## src/rtl/mcdf_arbiter.sv

```systemverilog
// mcdf_arbiter: three-channel priority arbiter with aging boost and tie-break.
// Define ARB_RR_TIEBREAK_EN for round-robin tie-break; otherwise the lowest index wins ties.
module mcdf_arbiter #(
    parameter int unsigned AGE_LIMIT = 4
) (
    input  logic       clk,
    input  logic       rst,
    input  logic [5:0] slv_prios,
    input  logic [2:0] slv_reqs,
    input  logic       f2a_id_req,
    output logic [2:0] a2s_acks,
    output logic [1:0] a2f_id,
    output logic       a2f_id_val
);

    typedef enum logic [1:0] {
        IDLE  = 2'd0,
        GRANT = 2'd1,
        BUSY  = 2'd2
    } state_t;

    localparam logic [3:0] AGE_MAX = 4'(AGE_LIMIT);

    state_t          state_q, state_d;
    logic [2:0][3:0] age_q, age_d;
    logic [1:0]      last_grant_q, last_grant_d;
    logic [2:0]      acks_d;
    logic [1:0]      id_d;
    logic            val_d;

    logic [1:0]      win;
    logic [1:0]      scan_ch;
    logic [2:0]      scan_key;
    logic [2:0]      best_key;
    logic            found;

`ifdef ARB_RR_TIEBREAK_EN
    function automatic logic [1:0] rr_chan(input logic [1:0] lg, input int i);
        int unsigned s;
        s = (32'(lg) + 32'd1 + 32'(i)) % 32'd3;
        return s[1:0];
    endfunction
`endif

    // Scan channels in tie-break order; strict '<' keeps the first of equal keys.
    // NOTE: every variable driven here gets a default before any branch, so no latch is inferred.
    always_comb begin
        win      = 2'd0;
        scan_ch  = 2'd0;
        scan_key = 3'b111;
        best_key = 3'b111;
        found    = 1'b0;
        for (int i = 0; i < 3; i++) begin
`ifdef ARB_RR_TIEBREAK_EN
            scan_ch = rr_chan(last_grant_q, i);
`else
            scan_ch = 2'(i);
`endif
            scan_key = {age_q[scan_ch] != AGE_MAX, slv_prios[{scan_ch, 1'b0} +: 2]};
            if (slv_reqs[scan_ch] && (!found || scan_key < best_key)) begin
                found    = 1'b1;
                best_key = scan_key;
                win      = scan_ch;
            end
        end
    end

    always_comb begin
        state_d      = state_q;
        age_d        = age_q;
        last_grant_d = last_grant_q;
        acks_d       = 3'b000;
        id_d         = a2f_id;
        val_d        = 1'b0;
        case (state_q)
            IDLE: begin
                if (f2a_id_req && slv_reqs != 3'b000) begin
                    state_d      = GRANT;
                    acks_d       = 3'b001 << win;
                    id_d         = win;
                    val_d        = 1'b1;
                    last_grant_d = win;
                    for (int k = 0; k < 3; k++) begin
                        if (2'(k) == win || !slv_reqs[k])
                            age_d[k] = 4'd0;
                        else if (age_q[k] != AGE_MAX)
                            age_d[k] = age_q[k] + 4'd1;
                    end
                end
            end
            GRANT:   state_d = BUSY;
            BUSY:    if (!f2a_id_req) state_d = IDLE;
            default: state_d = IDLE;
        endcase
    end

    // NOTE: sequential state uses non-blocking assignments so all registers update together.
    always_ff @(posedge clk) begin
        if (rst) begin
            state_q      <= IDLE;
            age_q        <= '0;
            last_grant_q <= 2'd2;
            a2s_acks     <= 3'b000;
            a2f_id       <= 2'd0;
            a2f_id_val   <= 1'b0;
        end else begin
            state_q      <= state_d;
            age_q        <= age_d;
            last_grant_q <= last_grant_d;
            a2s_acks     <= acks_d;
            a2f_id       <= id_d;
            a2f_id_val   <= val_d;
        end
    end

endmodule

```

## config.mk

```make
export PLATFORM = ihp-sg13g2
export DESIGN_NAME = mcdf_arbiter
export DESIGN_NICKNAME = d
export VERILOG_FILES = /design/src/rtl/mcdf_arbiter.sv
export SDC_FILE = /design/constraint.sdc
export NUM_CORES = 1
export LEC_CHECK = 0
export CORE_AREA = 24 24 94 97
export CTS_CLUSTER_SIZE = 6
export DETAILED_ROUTE_END_ITERATION = 16
export DIE_AREA = 0 0 118 121
export DONT_BUFFER_PORTS = 1
export PLACE_DENSITY = 0.74
export SYNTH_ARGS = -nofsm -noshare
export SYNTH_HDL_FRONTEND = slang
export SYNTH_SLANG_ARGS = --single-unit
```

## constraint.sdc

```tcl
create_clock -name clk -period 1.5 [get_ports clk]
set_clock_uncertainty 0.15 [all_clocks]
set_input_delay 0.3 -clock clk [delete_from_list [all_inputs] [get_ports clk]]
set_output_delay 0.3 -clock clk [all_outputs]
set_load 0.02 [all_outputs]
```

Yosys cells after proc, flatten, opt, wreduce, memory -nomap -nowiden
Cells that the tools add are included.
Widths: inputs -> output; s select.
Word-level totals
  register bits: 20
  bits of input ports: 12
Cells by class
  bitwise logic cells: 2
  mux-type cells: 16
  reduce and logical (&&, ||, !) cells: 26
  add/sub/neg operators: 3
  order comparisons: 2
  eq/ne operators: 9
  shifts and indexed selects: 1
Operator list (number)
  $mux 4: 6
  $add 4x1->4 const B: 3
  $ne 4x3->1 const B: 3
  $reduce_and 3->1: 3
  $lt 3x3->1: 2
  $mux 2: 3
  $mux 3: 2
  $pmux 2 s3: 1
  $reduce_bool 2->1: 3
  $logic_not 1->1: 5
  $logic_or 1x1->1: 5
  $logic_not 2->1: 2
  $mux 1: 4
  $ne 2x2->1 const B: 2
  $reduce_and 2->1: 2
  $logic_and 1x1->1: 3
  $reduce_bool 3->1: 1
  $reduce_or 3->1: 1
  $shl 1x2->3 const A: 1
  $eq 1x2->1 const A: 1
  $eq 2x1->1 const B: 1
  $eq 2x2->1 const A: 1
  $eq 2x2->1 const B: 1
  $not 1->1: 2
  $reduce_or 2->1: 1

Longest topological paths before layout
Gate-level depths: netlist of run 1.
  depth in word-level cells: 14
  gate-level depth with buffers: 10

Worst setup path before layout of run 1
Ideal clock, no wire load.
  path type: flip-flop to flip-flop
  start: register age_q[2] (netlist bit)
  end: register age_q[1] (netlist bit)
  data required time: 1.223 ns
  path slack: -0.140 ns
  data arrival time: 1.363 ns
  setup time: 0.127 ns
  cell stages (with the launch flop): 9
  cells stage by stage: dfrbpq_1 inv_4 nor4_2 a22oi_1 o21ai_1 and2_1 nand4_1 nand3_1 nand3_1
On the way
  cells in the longest elaborated chain, start to end: 14
  elaborated cells between the ends (all ways): 18
RTL lines
  start: declaration: RTL line 25  | logic [2:0][3:0] age_q, age_d;
  start signal: assignment: RTL line 108  | age_q <= age_d;
  $ne 4x3->1 *: RTL line 59, 86
  $mux 3: RTL line 60  | if (slv_reqs[scan_ch] && (!found || scan_key < best_key)) begin
  $lt 3x3->1: RTL line 60
  $logic_or 1x1->1: RTL line 60
  $logic_and 1x1->1: RTL line 60
  $mux 3 or $mux 1 (tied branches): RTL line 60
  $lt 3x3->1 or $logic_not 1->1 (tied branches): RTL line 60
  $logic_or 1x1->1: RTL line 60
  $logic_and 1x1->1: RTL line 60
  $mux 2: RTL line 60
  $logic_not 2->1: RTL line 84  | if (2'(k) == win || !slv_reqs[k])
  $logic_or 1x1->1: RTL line 84
  $reduce_bool 2->1 (no source line)
  $reduce_and 3->1 (no source line)
Every way passes the cells marked *; elsewhere a longest branch is shown, timed or not.
A chain may end at the register's enable or synchronous reset.

Final worst setup path of run 1
  start: register age_q[5] (netlist bit)
  end: register a2f_id[0]
On the way
  cells in the longest elaborated chain, start to end: 9
  elaborated cells between the ends (all ways): 12
RTL lines
  $ne 4x3->1 *: RTL line 59  | scan_key = {age_q[scan_ch] != AGE_MAX, slv_prios[{scan_ch, 1'b0} +: 2]};
  $lt 3x3->1: RTL line 60
  $logic_or 1x1->1: RTL line 60
  $logic_and 1x1->1: RTL line 60
  $mux 3 or $mux 1 (tied branches): RTL line 60
  $lt 3x3->1 or $logic_not 1->1 (tied branches): RTL line 60
  $logic_or 1x1->1: RTL line 60
  $logic_and 1x1->1: RTL line 60
  $mux 2 *: RTL line 60
  end signal: assignment: RTL line 111  | a2f_id <= id_d;
  end: declaration: RTL line 12  | output logic [1:0] a2f_id,
Marked as above.

==> flow_metrics.env, run 1 <==
export IMPL_status="finished, violations left"
export IMPL_violations="setup timing"
export IMPL_rr_endpoint="a2f_id[0]"
export IMPL_synth_seq_cells=20
export IMPL_viasPerCell=6.369
export IMPL_syn_to_final_growth_pct=19.47
export IMPL_synth_simple_area_share=0.3928
export IMPL_grt_usage=0.05768
export IMPL_slew_violations=0
export IMPL_drv_fanout=0
export IMPL_cts_made_buffers=5
export IMPL_hold_path_depth=1
export IMPL_finalNonFillerCells=260
export IMPL_grt_max_degree=20
export IMPL_worstHoldEndpoint="age_q[8]"
export IMPL_synth_comb_area_leader="simple AND/OR/NAND/NOR gates"
export IMPL_setup_viol=17
export IMPL_power_leakage_nw=107.7
export IMPL_die_y_um=121
export IMPL_min_path_type="in -> reg"
export IMPL_grt_pass1_vias=1591
export IMPL_syn_area_per_cell_um2=13.69
export IMPL_clock_path_buffers=2
export IMPL_synth_yosys_seq_area_share=0.3651
export IMPL_core_area_um2=4736
export IMPL_fin_crit_sh=1.131
export IMPL_drc=0
export IMPL_hpwlAfterDp_um=4461
export IMPL_layout_setup_ws_ps=-197.2
export IMPL_cts_tree="built"
export IMPL_gp_congestion=0.4944
export IMPL_synth_compound_area_frac=0.1460
export IMPL_antenna_found_initial=0
export IMPL_taps=0
export IMPL_port_buffers=0
export IMPL_hold_ws_ps=5.678
export IMPL_crit_arrival_ps=1620
export IMPL_drive_gt1_frac=0.1192
export IMPL_setup_tns_ps=-2498
export IMPL_finalHoldViolCount=0
export IMPL_total_power_mw=1.165
export IMPL_fmax_mhz=589.2
export IMPL_vias=1656
export IMPL_timing_max_cap_violations=0
export IMPL_tightest_slew_ps=213.3
export IMPL_synthMuxAreaShare=0
export IMPL_root_buffer="buf_4"
export IMPL_power_density_nw_per_um2=363.5
export IMPL_drt_iter0_drc=151
export IMPL_syn_area_um2=2683
export IMPL_pre_cts_ws_ps=-271.9
export IMPL_first_pass_iters=4
export IMPL_cp_required_ps=1420
export IMPL_path_clk_slew_ps=50
export IMPL_vdd_drop_max_mv=2.386
export IMPL_start_kind="register"
export IMPL_grt_pass1_wl_um=9331
export IMPL_worstRegToRegCells=9
export IMPL_drt_wl_total_um=5713
export IMPL_critical_path_class="reg -> reg"
export IMPL_r2r_slack_ps=-200
export IMPL_crit_reg2reg_launch="age_q[5]"
export IMPL_min_period_ps=1697
export IMPL_die_area_um2=14280
export IMPL_boundaryPins=18
export IMPL_clock_sinks=20
export IMPL_placed_cells=244
export IMPL_yosysUniqueCellTypes=29
export IMPL_nets=271
export IMPL_die_w_um=118
export IMPL_start_util=0.5667
export IMPL_grt_ovfl_total=0
export IMPL_ant_nets=0
export IMPL_clock_latency_ps=190
export IMPL_htree_levels=2
export IMPL_crit_path_end_kind="register"
export IMPL_path_max_fanout=8
export IMPL_num_rows=18
export IMPL_max_slew_margin_rel=0.9149
export IMPL_min_from="rst"
export IMPL_synthXorXnorAreaFrac=0
export IMPL_cts_hold_buf=0
export IMPL_rsz0062_at_grt="yes"
export IMPL_diodes=0
export IMPL_synthCells=196
export IMPL_wl_per_cell_um=21.97
export IMPL_yosysWarnings=1
==> flip-flops by register name, summed over array words and instances (netlist names) <==
name and count:
age_q 12, a2s_acks 3, a2f_id 2, state_q 2, a2f_id_val 1
==> synth_stat cells <==
| cell type | instances | area, µm² |
|---|---|---|
| a21o_1 | 8 | 101.6 |
| a21oi_1 | 10 | 90.72 |
| a221oi_1 | 4 | 58.06 |
| a22oi_1 | 3 | 32.55 |
| and2_1 | 7 | 63.50 |
| and3_1 | 3 | 38.10 |
| and4_1 | 2 | 29.03 |
| buf_1 | 2 | 14.52 |
| buf_2 | 2 | 18.14 |
| buf_4 | 7 | 101.6 |
| buf_8 | 1 | 23.59 |
| dfrbpq_1 | 20 | 979.8 |
| inv_1 | 15 | 81.65 |
| inv_4 | 1 | 10.89 |
| nand2_1 | 17 | 123.4 |
| nand2b_1 | 7 | 63.50 |
| nand3_1 | 27 | 244.9 |
| nand3b_1 | 4 | 50.80 |
| nand4_1 | 5 | 54.43 |
| nor2_1 | 11 | 79.83 |
| nor2b_1 | 1 | 9.072 |
| nor3_1 | 6 | 54.43 |
| nor4_1 | 10 | 108.9 |
| nor4_2 | 1 | 21.77 |
| o21ai_1 | 12 | 108.9 |
| or2_1 | 2 | 18.14 |
| or2_2 | 2 | 21.77 |
| or4_1 | 5 | 72.58 |
| tiehi | 1 | 7.258 |
==> per-stage QoR <==
stage	cell area, µm²	utilization
after floorplan	2836	-
after global placement	3014	0.6364
after detailed placement	3014	0.6364
after CTS	3150	0.6651
after global routing	3206	0.6770
final	3206	0.6770
==> cell type report <==
class	count	area, µm²
inverters	16	92.53
repair buffers	49	410.1
flip-flops and latches	20	985.2
fillers	253	1530
clock buffers	8	94.35
tie cells	20	145.2
multi-input cells	147	1479
==> routing by layer <==
metal / routed length (µm) / GRT usage / vias up
Metal1: - / - / 825
Metal2: 2915 / 0.1564 / 723
Metal3: 2273 / 0.08139 / 101
Metal4: 490 / 0.003724 / 7
Metal5: 34 / 0 / -
==> cells by family after synthesis <==
logic type / count (synthesis)
AND/OR/NAND/NOR: 110
AO/OA/AOI/OAI: 37
buffers and inverters: 28
other: 1
flip-flops: 20
==> layout by cell type, fill, tap and decap left out <==
cell / count
buf_1: 39
nand3_1: 27
tiehi: 20
dfrbpq_1: 17
nand2_1: 16
inv_1: 15
o21ai_1: 12
nor2_1: 11
nor4_1: 9
buf_2: 9
a21oi_1: 8
buf_4: 8
and2_1: 7
a21o_1: 7
nor3_1: 6
nand2b_1: 6
or4_1: 5
nand4_1: 5
a221oi_1: 4
nand3b_1: 4
a22oi_1: 3
and3_1: 3
dfrbpq_2: 3
nor4_2: 2
or2_1: 2
or2_2: 2
a21oi_2: 2
and4_1: 2
inv_4: 1
a21o_2: 1
nor2b_1: 1
nand2b_2: 1
nand2_2: 1
buf_8: 1
==> worst max-delay path by stage <==
stage / cells after the start / endpoint / slack (ps) / startpoint
finish: 9 / a2f_id[0] / -200 / age_q[5]
global route: 10 / age_q[0] / -290 / age_q[0]
CTS: 9 / a2f_id[0] / -170 / age_q[5]
floorplan: 7 / age_q[1] / -110 / age_q[0]
detailed placement: 8 / a2f_id[1] / -270 / slv_prios[2]
global placement: 8 / a2f_id[1] / -230 / slv_prios[2]
==> report_power, final <==
| group | internal (mW) | switching [mW] |
|---|---|---|
| combinational | 0.0600 | 0.0847 |
| clock | 0.145 | 0.125 |
| sequential | 0.741 | 0.00998 |
==> what timing repair did <==
| action | in CTS | in global routing |
|---|---|---|
| resized for setup | 5 | 6 |
| setup endpoints to repair | 17 | 17 |
| pin swaps | 12 | 7 |
| setup buffers | 4 | 5 |
==> critical path, cell delays in order (launching register included) <==
cell	delay, ps
dfrbpq_2	190
or4_1	270
buf_2	120
and3_1	100
or4_1	190
nand3b_1	70
nand4_1	180
buf_8	130
a21o_1	120
a21oi_2	60
Note: power is estimated with default switching activity, not from simulation.
==> run 2, diff against run 1 <==
--- a/config.mk
+++ b/config.mk
@@ -6,6 +6,7 @@
 export NUM_CORES = 1
 export LEC_CHECK = 0
 export CORE_AREA = 24 24 94 97
+export CTS_BUF_LIST = sg13g2_buf_8
 export CTS_CLUSTER_SIZE = 6
 export DETAILED_ROUTE_END_ITERATION = 16
 export DIE_AREA = 0 0 118 121
==> run 2 against run 1 <==
- the run still ends with setup timing unresolved
- final cell count down 0.77%
- clock power up 47%
- maximum frequency down 0.78%
- global-route usage up 0.051 points
- via count unchanged
- first-iteration DRC count down 16%
- sequential cell count unchanged
- total power up 11%
- sequential power about the same
- critical path type unchanged
==> flow_metrics.env, run 2 (synthesized netlist as in run 1, its figures left out) <==
export IMPL_vias=1656
export IMPL_finalNonFillerCells=258
export IMPL_status="finished, violations left"
export IMPL_viasPerCell=6.419
export IMPL_path_delay_family="compound AO/OA/AOI/OAI gates"
export IMPL_boundaryPins=18
export IMPL_worst_path_buf_inv=1
export IMPL_first_pass_iters=4
export IMPL_root_buffer="buf_8"
export IMPL_crit_arrival_ps=1580
export IMPL_ant_nets=0
export IMPL_path_clk_slew_ps=30
export IMPL_core_area_um2=4736
export IMPL_start_util=0.5667
export IMPL_syn_to_final_growth_pct=20.49
export IMPL_wl_per_cell_um=22.01
export IMPL_clock_latency_ps=140
export IMPL_pre_cts_ws_ps=-271.9
export IMPL_num_rows=18
export IMPL_drt_wl_total_um=5678
export IMPL_cp_cell_sequence="or4_1 -> a22oi_1 -> o21ai_1 -> a221oi_1 -> buf_2 -> o21ai_1 -> a21oi_2 -> a21o_1"
export IMPL_grt_usage=0.05819
export IMPL_grt_ovfl_total=0
export IMPL_final_common_cell="buf_1"
export IMPL_critPathMostFrequentCell="o21ai_1"
export IMPL_cp_slowest_cell="or4_1"
export IMPL_rr_endpoint="a2f_id[1]"
export IMPL_min_path_type="in -> reg"
export IMPL_fmax_mhz=584.6
export IMPL_max_stage_delay_ps=280
export IMPL_path_max_fanout=5
export IMPL_drv_fanout=0
export IMPL_violations="setup timing"
export IMPL_nets=269
export IMPL_placed_cells=244
export IMPL_diodes=0
export IMPL_drc=0
export IMPL_drt_iter0_drc=127
export IMPL_cts_made_buffers=5
export IMPL_min_period_ps=1711
export IMPL_port_buffers=0
export IMPL_cts_hold_buf=0
export IMPL_taps=0
export IMPL_final_cell_mix="36 x buf_1, 27 x nand3_1, 20 x tiehi, 18 x inv_1, 18 x dfrbpq_1"
export IMPL_power_leakage_nw=107.5
export IMPL_crit_reg2reg_launch="age_q[5]"
export IMPL_slew_violations=0
export IMPL_regMostFlops="age_q"
export IMPL_clock_sinks=20
export IMPL_hpwlAfterDp_um=4461
export IMPL_die_area_um2=14280
export IMPL_worstHoldEndpoint="age_q[8]"
export IMPL_r2r_slack_ps=-210
export IMPL_power_density_nw_per_um2=401.0
export IMPL_die_w_um=118
export IMPL_cts_tree="built"
export IMPL_largest_reg_flops=12
export IMPL_top_regs="age_q (12), a2s_acks (3)"
export IMPL_hold_path_depth=1
export IMPL_grt_pass1_vias=1574
export IMPL_grt_max_degree=20
export IMPL_clock_path_buffers=2
export IMPL_antenna_found_initial=0
export IMPL_utilization=0.6828
export IMPL_layout_setup_ws_ps=-210.5
export IMPL_fin_crit_sh=1.140
export IMPL_die_y_um=121
export IMPL_worstRegToRegCells=8
export IMPL_cp_required_ps=1370
export IMPL_vdd_drop_max_mv=3.544
export IMPL_drive_gt1_frac=0.1085
export IMPL_min_from="rst"
export IMPL_start_kind="register"
export IMPL_critical_path_class="reg -> reg"
export IMPL_rsz0062_at_grt="yes"
export IMPL_crit_path_end_kind="register"
export IMPL_gp_congestion=0.4944
export IMPL_timing_max_cap_violations=0
export IMPL_tightest_slew_ps=213.9
export IMPL_finalHoldViolCount=0
export IMPL_max_slew_margin_rel=0.9147
export IMPL_setup_viol=17
export IMPL_htree_levels=2
export IMPL_grt_pass1_wl_um=9352
## run 2: cell type report
type | instances | area (µm²)
clock buffer | 5 | 117.9
clock inverter | 3 | 16.33
fill | 249 | 1502
inverter | 16 | 92.53
multi-input combinational | 147 | 1486
sequential | 20 | 983.4
tie | 20 | 145.2
timing repair buffer | 47 | 391.9
## run 2: worst max path at each step
stage	startpoint	to	slack, ps	cells after the start
2_1_floorplan	age_q[0]	age_q[1]	-110	7
3_3_place_gp	slv_prios[2]	a2f_id[1]	-230	8
3_5_place_dp	slv_prios[2]	a2f_id[1]	-270	8
4_1_cts	age_q[5]	a2f_id[0]	-170	9
5_1_grt	age_q[2]	age_q[7]	-340	9
6_report	age_q[5]	a2f_id[1]	-210	8
## run 2: through the flow
| stage | power [mW] | cell area [µm²] | setup TNS [ps] | hold WS [ps] |
|---|---|---|---|---|
| 6_report | 1.296 | 3233 | -2871 | 58.69 |
| 4_1_cts | 1.301 | 3201 | -2091 | 63.09 |
| 3_3_place_gp | 0.8865 | 3014 | -2247 | 149.4 |
| 2_1_floorplan | 0.8631 | 2836 | -913.2 | 136.8 |
| 3_5_place_dp | 0.8918 | 3014 | -3180 | 161.1 |
| 5_1_grt | 1.351 | 3233 | -5222 | 65.82 |
## run 2: timing repair
action,in CTS,in global routing
setup buffers,4,4
endpoints found under the setup margin,17,17
resized for setup,6,3
pin swaps,12,15
## run 2: per-layer routing
layer | routed length (µm) | up-vias | GRT usage
Metal5 | 0 | - | 0
Metal4 | 446 | 0 | 0.004739
Metal3 | 2311 | 91 | 0.08039
Metal2 | 2919 | 744 | 0.1591
Metal1 | - | 821 | -
## run 2: where the power goes
group | internal (mW) | switching [mW]
clock network | 0.251 | 0.147
logic | 0.0598 | 0.0849
registers | 0.744 | 0.00998
total | 1.05 | 0.241
==> run 3, diff against run 2 <==
--- a/config.mk
+++ b/config.mk
@@ -5,13 +5,14 @@
 export SDC_FILE = /design/constraint.sdc
 export NUM_CORES = 1
 export LEC_CHECK = 0
-export CORE_AREA = 24 24 94 97
+export CORE_AREA = 35 35 105 108
 export CTS_BUF_LIST = sg13g2_buf_8
 export CTS_CLUSTER_SIZE = 6
 export DETAILED_ROUTE_END_ITERATION = 16
-export DIE_AREA = 0 0 118 121
+export DIE_AREA = 0 0 140 143
 export DONT_BUFFER_PORTS = 1
 export PLACE_DENSITY = 0.74
+export SKIP_CTS_REPAIR_TIMING = 1
 export SYNTH_ARGS = -nofsm -noshare
 export SYNTH_HDL_FRONTEND = slang
 export SYNTH_SLANG_ARGS = --single-unit
==> run 3 against run 2 <==
- sequential cell count unchanged
- clock power about the same
- critical endpoint is now a2f_id[0]
- the flow still finishes with violations (setup timing)
- core utilization increased by 0.19 points
- die area increased by 40%
==> flow_metrics.env, run 3 (synthesized netlist as in run 1, its figures left out) <==
export IMPL_status="finished, violations left"
export IMPL_violations="setup timing"
export IMPL_path_clk_slew_ps=30
export IMPL_gp_congestion=0.5192
export IMPL_cts_tree="built"
export IMPL_start_util=0.5667
export IMPL_cp_slowest_cell="or4_1"
export IMPL_critical_path_class="reg -> reg"
export IMPL_die_area_um2=20020
export IMPL_grt_ovfl_total=0
export IMPL_vdd_drop_max_mv=5.793
export IMPL_tightest_slew_ps=215.0
export IMPL_core_area_um2=4736
export IMPL_drc=0
export IMPL_ant_nets=0
export IMPL_nets=265
export IMPL_die_w_um=140
export IMPL_timing_max_cap_violations=0
export IMPL_setup_viol=17
export IMPL_cts_made_buffers=5
export IMPL_crit_path_end_kind="register"
export IMPL_use_metal2=0.09130
export IMPL_die_y_um=143
export IMPL_grt_pass1_vias=1431
export IMPL_drt_iter0_drc=165
export IMPL_fmax_mhz=593.1
export IMPL_wl_per_cell_um=22.14
export IMPL_min_path_type="in -> reg"
export IMPL_final_common_cell="buf_1"
export IMPL_placed_area_um2=2968
export IMPL_start_kind="register"
export IMPL_fin_crit_sh=1.124
export IMPL_root_buffer="buf_8"
export IMPL_clock_sinks=20
export IMPL_layout_filler_cells=249
export IMPL_boundaryPins=18
export IMPL_clock_path_buffers=2
export IMPL_regMostFlops="age_q"
export IMPL_top_regs="age_q (12), a2s_acks (3)"
export IMPL_grt_usage=0.03618
export IMPL_drive_gt1_frac=0.1260
export IMPL_min_period_ps=1686
export IMPL_placed_cells=237
export IMPL_htree_levels=2
export IMPL_use_metal4=0.002725
export IMPL_drt_wl_total_um=5623
export IMPL_layout_setup_ws_ps=-186.2
export IMPL_slew_violations=0
export IMPL_clock_latency_ps=140
export IMPL_drv_fanout=0
export IMPL_finalNonFillerCells=254
export IMPL_design_area_um2=3242
export IMPL_diodes=0
export IMPL_top_usage_layer="Metal2"
export IMPL_power_leakage_nw=107.0
export IMPL_grt_pass1_wl_um=8481
export IMPL_viasPerCell=6.323
export IMPL_cp_cell_sequence="or4_1 -> buf_2 -> and3_1 -> nor4_2 -> or2_2 -> nand4_1 -> buf_8 -> a21o_1 -> a21oi_1"
export IMPL_syn_to_final_growth_pct=20.82
export IMPL_final_cell_mix="32 x buf_1, 27 x nand3_1, 20 x tiehi, 17 x inv_1, 17 x dfrbpq_1"
export IMPL_regArea_um2=985.2
export IMPL_path_delay_family="simple AND/OR/NAND/NOR gates"
export IMPL_multiInputGateArea_um2=1497
export IMPL_largest_reg_flops=12
export IMPL_worst_path_buf_inv=2
export IMPL_cp_required_ps=1370
export IMPL_rsz0062_at_grt="yes"
export IMPL_hpwlAfterDp_um=4363
export IMPL_taps=0
export IMPL_port_buffers=0
export IMPL_antenna_found_initial=0
export IMPL_path_max_fanout=8
export IMPL_grt_max_degree=20
export IMPL_vias=1606
export IMPL_finalHoldViolCount=0
export IMPL_metal3_usage=0.05523
export IMPL_crit_arrival_ps=1560
export IMPL_power_density_nw_per_um2=399.8
export IMPL_first_pass_iters=4
export IMPL_max_slew_margin_rel=0.9142
export IMPL_num_rows=18
export IMPL_max_stage_delay_ps=280
-- run 3: per-layer routing --
layer | vias up | routed length, µm
Metal5 | - | 0
Metal1 | 811 | -
Metal3 | 97 | 2371
Metal2 | 698 | 2836
Metal4 | 0 | 415
-- run 3: power by group --
group          internal [mW]  total, mW  switching, mW
Combinational         0.0598      0.142         0.0817
Sequential             0.744      0.754         0.0106
Clock                  0.252      0.400          0.149
Total                   1.06       1.30          0.241
-- run 3: cell type report --
cell class / count / share of cell area
tie: 20 / 0.04477
clock buffer: 5 / 0.03637
timing repair buffer: 43 / 0.1192
inverter: 16 / 0.02910
sequential: 20 / 0.3039
clock inverter: 3 / 0.005036
multi-input combinational: 147 / 0.4617
-- run 3: metrics by stage --
step	TNS, ps	total power [mW]	hold WS, ps	setup slack [ps]	util
2_1_floorplan	-913.2	0.8631	136.8	-113.8	-
3_3_place_gp	-2130	0.8827	145.3	-180.3	0.6268
3_5_place_dp	-2875	0.8869	157.5	-231.4	0.6268
4_1_cts	-2767	1.287	61.79	-234.7	0.6552
5_1_grt	-3696	1.334	61.83	-269.8	0.6847
6_report	-2218	1.296	58.49	-186.2	0.6847
-- run 3: worst paths after layout --
check,from,to,slack (ps),cells past startpoint
setup / recovery,age_q[4],a2f_id[0],-190,9
hold reg to reg,state_q[0],state_q[1],160,2
setup reg to reg,age_q[4],a2f_id[0],-190,9
hold / removal,rst,age_q[8],60,1
